**src/rtl/piso_seq_ctrl_pkg.sv**
```systemverilog
// Shared types for the PISO sequencing controller.
// State encoding and counter sizing helper.
package piso_seq_ctrl_pkg;

   typedef enum logic [1:0] {
      S_IDLE  = 2'd0,
      S_SHIFT = 2'd1,
      S_GAP   = 2'd2
   } state_t;

   // Counter width for a count range of n values, never below 1 bit.
   function automatic int cnt_w(input int n);
      return (n > 1) ? $clog2(n) : 1;
   endfunction

endpackage

```
**src/rtl/piso_shreg.sv**
```systemverilog
// Parallel-load shift register, MSB out, zero fill.
// Clear wins over load, load wins over shift.
module piso_shreg #(
   parameter int WIDTH = 8
) (
   input  logic             clk,
   input  logic             rst,
   input  logic             load,
   input  logic             shift,
   input  logic             clr,
   input  logic [WIDTH-1:0] din,
   output logic             msb
);

   logic [WIDTH-1:0] q;

   always_ff @(posedge clk or negedge rst) begin
      if (!rst) begin
         q <= '0;
      end else if (clr) begin
         q <= '0;
      end else if (load) begin
         q <= din;
      end else if (shift) begin
         q <= {q[WIDTH-2:0], 1'b0};
      end
   end

   assign msb = q[WIDTH-1];

endmodule

```
**src/rtl/piso_seq_ctrl.sv**
```systemverilog
// Framing and pacing controller around piso_shreg.
// Accepts a word, shifts it MSB-first, then enforces a gap.
module piso_seq_ctrl
   import piso_seq_ctrl_pkg::*;
#(
   parameter int WIDTH = 8,
   parameter int GAP   = 1
) (
   input  logic             clk,
   input  logic             rst,
   input  logic [WIDTH-1:0] in_data,
   input  logic             in_valid,
   output logic             in_ready,
   input  logic             shift_en,
   input  logic             abort,
   output logic             sout,
   output logic             sout_valid,
   output logic             sout_first,
   output logic             sout_last,
   output logic             frame_done,
   output logic             busy
);

   localparam int BW = cnt_w(WIDTH);
   localparam int GW = cnt_w(GAP + 1);
   localparam logic [BW-1:0] BIT_LAST = BW'(WIDTH - 1);
   localparam logic [GW-1:0] GAP_LAST = GW'((GAP > 0) ? GAP - 1 : 0);

   state_t        state;
   logic [BW-1:0] bitcnt;
   logic [GW-1:0] gapcnt;
   logic          live;
   logic          done_q;
   logic          msb;
   logic          take;
   logic          at_last;
   logic          in_shift;

   assign in_shift   = (state == S_SHIFT);
   assign at_last    = (bitcnt == BIT_LAST);
   // live keeps in_ready low until the first edge after reset release
   assign in_ready   = live & (state == S_IDLE);
   assign take       = in_valid & in_ready;
   assign sout_valid = in_shift;
   assign sout       = in_shift & msb;
   assign sout_first = in_shift & (bitcnt == '0);
   assign sout_last  = in_shift & at_last;
   assign frame_done = done_q;
   assign busy       = (state != S_IDLE);

   piso_shreg #(
      .WIDTH(WIDTH)
   ) u_shreg (
      .clk  (clk),
      .rst  (rst),
      .load (take),
      .shift(in_shift & shift_en & ~abort & ~at_last),
      .clr  (abort & busy),
      .din  (in_data),
      .msb  (msb)
   );

   always_ff @(posedge clk or negedge rst) begin
      if (!rst) begin
         state  <= S_IDLE;
         bitcnt <= '0;
         gapcnt <= '0;
         done_q <= 1'b0;
         live   <= 1'b0;
      end else begin
         live   <= 1'b1;
         done_q <= 1'b0;
         unique case (state)
            S_IDLE: begin
               if (take) begin
                  state  <= S_SHIFT;
                  bitcnt <= '0;
               end
            end
            S_SHIFT: begin
               if (abort) begin
                  state <= S_IDLE;
               end else if (shift_en) begin
                  if (at_last) begin
                     done_q <= 1'b1;
                     gapcnt <= '0;
                     state  <= (GAP > 0) ? S_GAP : S_IDLE;
                  end else begin
                     bitcnt <= bitcnt + 1'b1;
                  end
               end
            end
            S_GAP: begin
               if (abort) begin
                  state <= S_IDLE;
               end else if (shift_en) begin
                  if (gapcnt == GAP_LAST) begin
                     state <= S_IDLE;
                  end else begin
                     gapcnt <= gapcnt + 1'b1;
                  end
               end
            end
            default: state <= S_IDLE;
         endcase
      end
   end

endmodule

```
**config.mk**
```make
export PLATFORM = ihp-sg13g2
export DESIGN_NAME = piso_seq_ctrl
export DESIGN_NICKNAME = d
export VERILOG_FILES = /design/src/rtl/piso_seq_ctrl_pkg.sv /design/src/rtl/piso_shreg.sv /design/src/rtl/piso_seq_ctrl.sv
export SDC_FILE = /design/constraint.sdc
export NUM_CORES = 1
export LEC_CHECK = 0
export BUFFER_PORTS_ARGS = -buffer_cell sg13g2_buf_4
export CORE_MARGIN = 22
export CORE_UTILIZATION = 33
export CTS_CLUSTER_SIZE = 5
export DETAILED_ROUTE_END_ITERATION = 12
export PLACE_DENSITY = 0.53
export SKIP_CTS_REPAIR_TIMING = 1
export SYNTH_ARGS = -nofsm -noshare
export SYNTH_HDL_FRONTEND = slang
export SYNTH_SLANG_ARGS = --single-unit
```
**constraint.sdc**
```tcl
create_clock -name clk -period 1.43 [get_ports clk]
set_clock_uncertainty 0.05 [all_clocks]
set_input_delay 0.0715 -clock clk [delete_from_list [all_inputs] [get_ports clk]]
set_output_delay 0.0715 -clock clk [all_outputs]
set_load 0.02 [all_outputs]
```
==> impl_metrics.ini, run 1 <==
[drt]
drt_iter0_markers = 77
viasPerCell = 5.86
first_pass_iters = 4
drc = 0
routedWlPerCell_um = 23.9
num_vias = 645
wl_um = 2630
ant_nets = 0

[cells_and_area]
drive_gt1_share_pct = 26.4
regArea_um2 = 735
layout_common_cells = buf_4, dfrbpq_1, inv_1, nand3_1
multi_input_area_um2 = 503
fillers = 241
syn_to_final_growth_pct = 25.8
antenna_cells = 0
fin_nets = 124
post-route-cell-area_mm2 = 0.00171
layout_commonest_cell = buf_4

[clocking]
htree_levels = 2
cts_tree = done
cts_buffers = 5
cts_root_buf = buf_2
cts.path.max_buffers = 2
cts.sinks = 15
clk_pin_slew_ns = 0.05
clock_latency_ns = 0.19

[setup_path]
r2r-start = bitcnt[0]
cp-startpoint = bitcnt[0]
cp_max_fo = 8
arrival_ns = 1.21
endpoint_kind = register
crit_path_start_kind = register
reg2regPathDepth = 6
cp-endpoint = u_shreg.q[1]
required_ns = 1.46
rrSetupSlack_ns = 0.25
reg2reg_to = u_shreg.q[1]
crit_type = register to register

[synthesis]
mappedNetlistNets = 93
synth-main-ff-cell = dfrbpq_1
syn_area_per_cell_um2 = 17.0
synth_cell_types = 23
yosysWarnings = 1
yosys.area.top_type = dfrbpq_1
synthCells = 80
yosysSeqAreaShare_pct = 54.1
ys_seq_elements = 15
synth_top_area_share_pct = 54.1
synth.area.top_cells = dfrbpq_1, a21o_1, nand3_1
netlist_area_mm2 = 0.00136

[pwr]
ir_drop_v = 0.00253
leakage_nw = 143
totalPowerFinal_mw = 0.958
p_per_area_mw_per_mm2 = 561

[timing]
slew_violations = 0
rsz0062_at_grt = false
fin_setup_tns_ns = 0
slew-limit-headroom_pct = 92.3
finalHoldViolCount = 0
max_freq_mhz = 844
timing.final.crit_share_pct = 82.8
fanout_violations = 0
setup_violations = 0
worstMarginPinSlew_ns = 0.194
fin_crit_ns = 1.18

[die]
core_area_mm2 = 0.00386
die_area_mm2 = 0.0117
num_io_pins = 20
tap_cells = 0
num_rows = 16
fp.dieW_um = 108
start_util_pct = 35.2
die_height_um = 108

[global_routing]
grt_pass1_vias = 648
grt_pass1_wl_um = 4110
grt_max_degree = 9
antenna_found_initial = 0
grt_overflow_total = 0
grtUsageTotal_pct = 3.36

[placement]
dpl_cell_area_mm2 = 0.00164
dp_hpwl_um = 2050
place_congestion = 0.504
io_buffer_count = 19

[outcome]
status = completed

[hold_path]
hold_path.class = input port to asynchronous set/reset pin

[flow_run]
cap_violations = 0
-- critical path, stage by stage (launching register included) --
cell      delay, ns
dfrbpq_1       0.24
nand3_1        0.20
nand4_1        0.10
buf_1          0.18
buf_1          0.12
o21ai_1        0.07
a21o_1         0.11
-- routing by layer --
| metal | GRT usage (%) | wire (um) | share of wire [%] |
|---|---|---|---|
| Metal2 | 8.56 | 1400 | 53 |
| Metal4 | 0 | 9 | 0.34 |
| Metal5 | 0 | 0 | 0 |
| Metal3 | 5.30 | 1220 | 46 |
-- cells by family after synthesis --
family | Yosys count | share of synthesized area (%)
AOI/OAI and AO/OA | 20 | 16.0
buffers and inverters | 15 | 8.29
DFF | 15 | 54.1
other | 1 | 0.535
and+or+nand+nor | 29 | 21.0
-- worst min-delay path by stage --
| stage | from | to | slack (ns) |
|---|---|---|---|
| 2_1_floorplan | abort | state[1] | 0.08 |
| 3_3_place_gp | abort | state[1] | 0.17 |
| 3_5_place_dp | abort | state[1] | 0.18 |
| 4_1_cts | abort | state[1] | -0.02 |
| 5_1_grt | rst | u_shreg.q[0] | 0.02 |
| 6_report | rst | u_shreg.q[0] | 0.03 |
-- through the flow --
step / setup slack (ns) / hold WS [ns] / cells / util, %
floorplan: 0.453 / 0.0774 / 80 / -
global placement: 0.311 / 0.174 / 103 / 42.5
detailed placement: 0.282 / 0.176 / 103 / 42.5
CTS: 0.257 / -0.0211 / 109 / 43.8
global route: 0.147 / 0.0169 / 110 / 44.2
finish: 0.245 / 0.0310 / 110 / 44.2
-- final cells by class --
cell class	count	share of cell area, %
Sequential cell	15	43.0
Multi-Input combinational cell	49	29.4
Timing Repair Buffer	27	20.1
Inverter	12	4.04
Clock buffer	5	2.66
Tie cell	1	0.425
Clock inverter	1	0.319
-- state kept, by name (all words and copies together) (netlist names) --
| signal | flops |
|---|---|
| frame_done | 1 |
| live | 1 |
| state | 2 |
| u_shreg.q | 8 |
| bitcnt | 3 |
-- synth_stat cells (2+ instances only) --
cell	number
a21oi_1	2
and2_1	5
buf_4	3
dfrbpq_1	15
o21ai_1	8
inv_1	10
inv_2	2
a21o_1	8
nor2b_1	2
nor2_1	3
nand3_1	9
nor3_1	2
-- power by group --
part / internal, mW / switching (mW)
Clock: 0.0711 / 0.0943
Combinational: 0.0684 / 0.0663
Sequential: 0.636 / 0.0214
(Power assumes the default switching activity.)
==> run 2: changes to the inputs <==
- PLACE_DENSITY: 0.53 -> 0.55
- clock period: 1.43 -> 1 ns (I/O delays scaled with it)
==> run 2 against run 1 <==
Die area did not move. Routed wire length is 1.9% higher. Critical endpoint is now u_shreg.q[7]. Clock power is 47% higher. Sequential power is 42% higher. Largest power group unchanged.
==> impl_metrics.ini, run 2 (same netlist as run 1, synthesis figures left out) <==
[cells_and_area]
layout_common_cells = buf_4, buf_1, inv_1, dfrbpq_1, nand3_1
regMostFlops = u_shreg.q
regArea_um2 = 742
layout_commonest_cell = buf_4
drive_gt1_share_pct = 31.1
largest_register_ffs = 8
antenna_cells = 0
syn_to_final_growth_pct = 33.4
fin_util_pct = 46.9
fin_nets = 133
multi_input_area_um2 = 513
fillers = 234
top_regs = u_shreg.q: 8 flops, bitcnt: 3 flops, state: 2 flops

[hold_path]
hold_path.class = input port to register

[timing]
fin_setup_tns_ns = 0
rsz0062_at_grt = true
slew_violations = 0
slew-limit-headroom_pct = 93.5
max_freq_mhz = 1040
whs_ns = 0.0291
fanout_violations = 0
timing.final.crit_share_pct = 96.2
setup_violations = 0
finalHoldViolCount = 0
fin_crit_ns = 0.962
worstMarginPinSlew_ns = 0.164

[die]
num_rows = 16
num_io_pins = 20
tap_cells = 0
die_area_mm2 = 0.0117
die_height_um = 108
start_util_pct = 35.2
fp.dieW_um = 108
core_area_mm2 = 0.00386

[drt]
drc = 0
wl_um = 2680
first_pass_iters = 4
viasPerCell = 5.53
routedWlPerCell_um = 22.5
drt_iter0_markers = 38
num_vias = 658
ant_nets = 0

[clocking]
cts_root_buf = buf_2
clock_latency_ns = 0.19
clk_pin_slew_ns = 0.05
cts_tree = done
cts.sinks = 15
cts_buffers = 5
cts.path.max_buffers = 2
htree_levels = 2

[global_routing]
grt_max_degree = 9
grt_overflow_total = 0
antenna_found_initial = 0
grtUsageTotal_pct = 3.47
grt_pass1_vias = 682
grt_pass1_wl_um = 4310

[placement]
dp_hpwl_um = 2110
io_buffer_count = 19
place_congestion = 0.508

[setup_path]
required_ns = 1.02
crit_type = register to register
crit_path_start_kind = register
cp_max_fo = 8
arrival_ns = 0.98
endpoint_kind = register

[flow_run]
cap_violations = 0

[pwr]
leakage_nw = 139
ir_drop_v = 0.00584
p_per_area_mw_per_mm2 = 772

[outcome]
status = completed
[run 2: path summary, 6_finish.rpt]
kind / start / to / slack (ns) / depth (start not counted)
hold reg to reg: u_shreg.q[7] / u_shreg.q[7] / 0.26 / 1
setup / recovery: bitcnt[0] / u_shreg.q[7] / 0.04 / 4
setup reg to reg: bitcnt[0] / u_shreg.q[7] / 0.04 / 4
hold / removal: in_data[0] / u_shreg.q[0] / 0.03 / 3
max in group asynchronous: rst / u_shreg.q[6] / 0.30 / 3
min in group asynchronous: rst / u_shreg.q[2] / 0.38 / 2
[run 2: stage by stage]
step | area, um^2 | power, mW | setup WS, ns | std cells
finish | 1810 | 1.40 | 0.0381 | 119
global route | 1810 | 1.46 | -0.0370 | 119
CTS | 1750 | 1.40 | -0.0136 | 116
detailed placement | 1700 | 1.16 | 0.0354 | 110
global placement | 1700 | 1.16 | 0.0348 | 110
floorplan | 1360 | 1.06 | 0.0225 | 80
[run 2: layout make-up]
class / count / area share [%]
Clock buffer: 5 / 2.51
Clock inverter: 1 / 0.301
Inverter: 12 / 3.81
Multi-Input combinational cell: 49 / 28.4
Sequential cell: 15 / 41.0
Tie cell: 1 / 0.401
Timing Repair Buffer: 36 / 23.6
[run 2: routing by layer]
metal / routed length, um / global-route usage (%) / up-vias
Metal1: - / - / 362
Metal5: 0 / 0 / -
Metal2: 1390 / 8.60 / 292
Metal3: 1280 / 5.63 / 4
Metal4: 7 / 0 / 0
[run 2: critical path, cell delays in order, from the launching register on]
cell	delay (ns)
dfrbpq_1	0.19
nand3_1	0.17
a221oi_1	0.16
buf_2	0.15
a21o_1	0.12
[run 2: report_power, final]
part / internal, mW / total (mW) / switching, mW
registers: 0.912 / 0.936 / 0.0242
clock network: 0.102 / 0.242 / 0.140
logic: 0.113 / 0.220 / 0.107
==> run 3: changes to the inputs <==
- PLACE_DENSITY: 0.55 -> 0.54
- SYNTH_HIERARCHICAL: unset -> 1
==> run 3 against run 2 <==
Clock power down 5%. Non-clock buffer count grew 4. Sequential power is 10% higher. The flow now finishes with violations (negative setup slack). Area after synthesis up 6.8%. Via count decreased by 2.3%. Final area grew 4.9%. Worst setup slack got worse by 0.12 ns. Total power rose by 18%. Global-route usage rose by 0.071 points. Fmax decreased by 11%. Clock-buffer cell count unchanged. Final cell count increased by 7.6%. Critical path type unchanged.
==> impl_metrics.ini, run 3 <==
[pwr]
totalPowerFinal_mw = 1.65
switching_share_pct = 21.0
clock_power_share_pct = 14.0
p_per_area_mw_per_mm2 = 868
combPwrFrac_pct = 23.2
leakage_nw = 155
p_sw_mw = 0.346
power_frac_seq_pct = 62.8
internal-power_mw = 1.30
ir_drop_v = 0.0133

[placement]
dpl_cell_area_mm2 = 0.00182
dp_hpwl_um = 2170
place_congestion = 0.495
io_buffer_count = 19
placedCellCount = 120

[timing]
slew_violations = 0
whs_ns = 0.0260
finalHoldViolCount = 0
slew-limit-headroom_pct = 93.6
setup_violations = 7
timing.final.crit_share_pct = 109
setup_ws_ns = -0.0855
fanout_violations = 0
worstMarginPinSlew_ns = 0.162
max_freq_mhz = 921
rsz0062_at_grt = true
fin_crit_ns = 1.09

[global_routing]
antenna_found_initial = 0
grt_overflow_total = 0
grtUsageTotal_pct = 3.54
grt_max_degree = 9
grt_pass1_wl_um = 4560
grt_pass1_vias = 757

[drt]
ant_nets = 0
wl_metal2_um = 1510
drt_iter0_markers = 34
topRoutingLayerUsed = Metal4
drc = 0
num_vias = 643
routedWlPerCell_um = 21.0
dr_wl_metal3_um = 1180
wl_metal4_um = 3
wl_um = 2690
viasPerCell = 5.02
first_pass_iters = 2

[cells_and_area]
drive_gt1_share_pct = 28.9
regArea_um2 = 737
largest_register_ffs = 8
fin_util_pct = 45.0
fillers = 272
post-route-cell-area_mm2 = 0.00190
top_regs = u_shreg/q: 8 flops, bitcnt: 3 flops, state: 2 flops
multi_input_area_um2 = 626
antenna_cells = 0
layout_common_cells = buf_4, buf_1, dfrbpq_1, nor2_1, nand2b_1
fin_nets = 142
regMostFlops = u_shreg/q
final_cell_count_no_fill = 128
layout_commonest_cell = buf_4
syn_to_final_growth_pct = 31.0

[setup_path]
critPathMaxStageDelay_ns = 0.18
cp-startpoint = state[1]
cp_max_fo = 8
arrival_ns = 1.10
cp_cell_sequence = nand2b_2 -> inv_4 -> and2_2 -> and2_2 -> mux2_1 -> o21ai_1 -> nor2_1
cpMostUsedCell = and2_2
cp_slowest_cell = dfrbpq_1
r2r-start = state[1]
crit_path_start_kind = register
required_ns = 1.02
crit_type = register to register
endpoint_kind = register

[flow_run]
cap_violations = 0

[clocking]
htree_levels = 2
cts.sinks = 15
cts_buffers = 5
cts_tree = done
cts_root_buf = buf_2
clock_latency_ns = 0.18
cts.path.max_buffers = 2
clk_pin_slew_ns = 0.05

[outcome]
violations = negative setup slack
status = complete, but fails checks

[synthesis]
synthCells = 84
synthMostInstantiatedCell = dfrbpq_1
ys_seq_elements = 15
netlist_area_mm2 = 0.00145
yosysWarnings = 4
mappedNetlistNets = 97
synth_top_area_share_pct = 50.7
yosys.area.top_type = dfrbpq_1
yosys-top-cells-count = dfrbpq_1, nor2_1, nand2b_1
syn_area_per_cell_um2 = 17.3
yosysSeqAreaShare_pct = 50.7
synth.area.top_cells = dfrbpq_1, mux2_1, nand2b_1
synth-main-ff-cell = dfrbpq_1
synth_cell_types = 24

[die]
start_util_pct = 34.3
fp.dieW_um = 110
tap_cells = 0
core_area_mm2 = 0.00423
num_io_pins = 20
num_rows = 17
die_area_mm2 = 0.0122
die_height_um = 110

[hold_path]
hold_path.class = input port to asynchronous set/reset pin
-- run 3: cell types whose count changed in the layout (fill, tap and decap cells not counted), sizes merged, moves of 2 or more --
| cell | delta |
|---|---|
| nand2 | +2 |
| nand2b | +10 |
| dlygate4sd3 | -2 |
| buf | +6 |
| nor2 | +9 |
| a21o | -6 |
| nor3 | -2 |
| nand3 | -8 |
| mux2 | +7 |
| inv | -6 |
-- run 3: per-layer routing --
| metal | vias to the layer above | track usage (%) |
|---|---|---|
| Metal5 | - | 0 |
| Metal3 | 2 | 5.84 |
| Metal2 | 263 | 8.65 |
| Metal4 | 0 | 0 |
| Metal1 | 378 | - |
-- run 3: area by class of cell --
cell class,instances,share of cell area [%]
tie,1,0.382
sequential,15,38.8
inverter,6,2.01
clock buffer,5,2.39
timing repair buffer,40,23.2
clock inverter,1,0.287
multi-input combinational,60,33.0
-- run 3: worst max-delay path: cells and delay by family (launching register included) --
kind / cells / cell delay [ns]
buffers and inverters: 1 / 0.03
multiplexers: 1 / 0.18
flip-flops: 1 / 0.18
AND/OR/NAND/NOR: 4 / 0.43
AO/OA/AOI/OAI: 1 / 0.11
-- run 3: power groups by stage --
stage | registers [mW] | logic (mW) | clock network, mW
finish | 1.03 | 0.383 | 0.231
global route | 1.05 | 0.427 | 0.266
CTS | 1.04 | 0.377 | 0.239
detailed placement | 1.05 | 0.375 | 0
global placement | 1.05 | 0.368 | 0
floorplan | 1.05 | 0.221 | 0
-- run 3: worst paths after layout --
kind / endpoint / slack [ns] / cells past startpoint
setup / recovery: u_shreg/q[1] / -0.09 / 7
hold / removal: u_shreg/q[1] / 0.03 / 1
setup reg to reg: u_shreg/q[1] / -0.09 / 7
hold reg to reg: u_shreg/q[0] / 0.34 / 3
max in group asynchronous: u_shreg/q[5] / 0.66 / 2
min in group clk: u_shreg/q[0] / 0.03 / 3
-- run 3: kinds of logic after synthesis --
| group | after synthesis | synth area share [%] |
|---|---|---|
| AO/OA/AOI/OAI | 15 | 10.1 |
| buffers and inverters | 8 | 6.76 |
| flip-flops | 15 | 50.7 |
| multiplexers | 7 | 8.76 |
| other | 1 | 0.501 |
| AND/OR/NAND/NOR | 38 | 23.2 |
-- run 3: through the flow --
stage,setup slack [ns],TNS (ns)
after global routing,-0.159,-1.10
after detailed placement,-0.0887,-0.525
after CTS,-0.0955,-0.568
after floorplan,-0.118,-0.829
after global placement,-0.0602,-0.316
final,-0.0855,-0.499
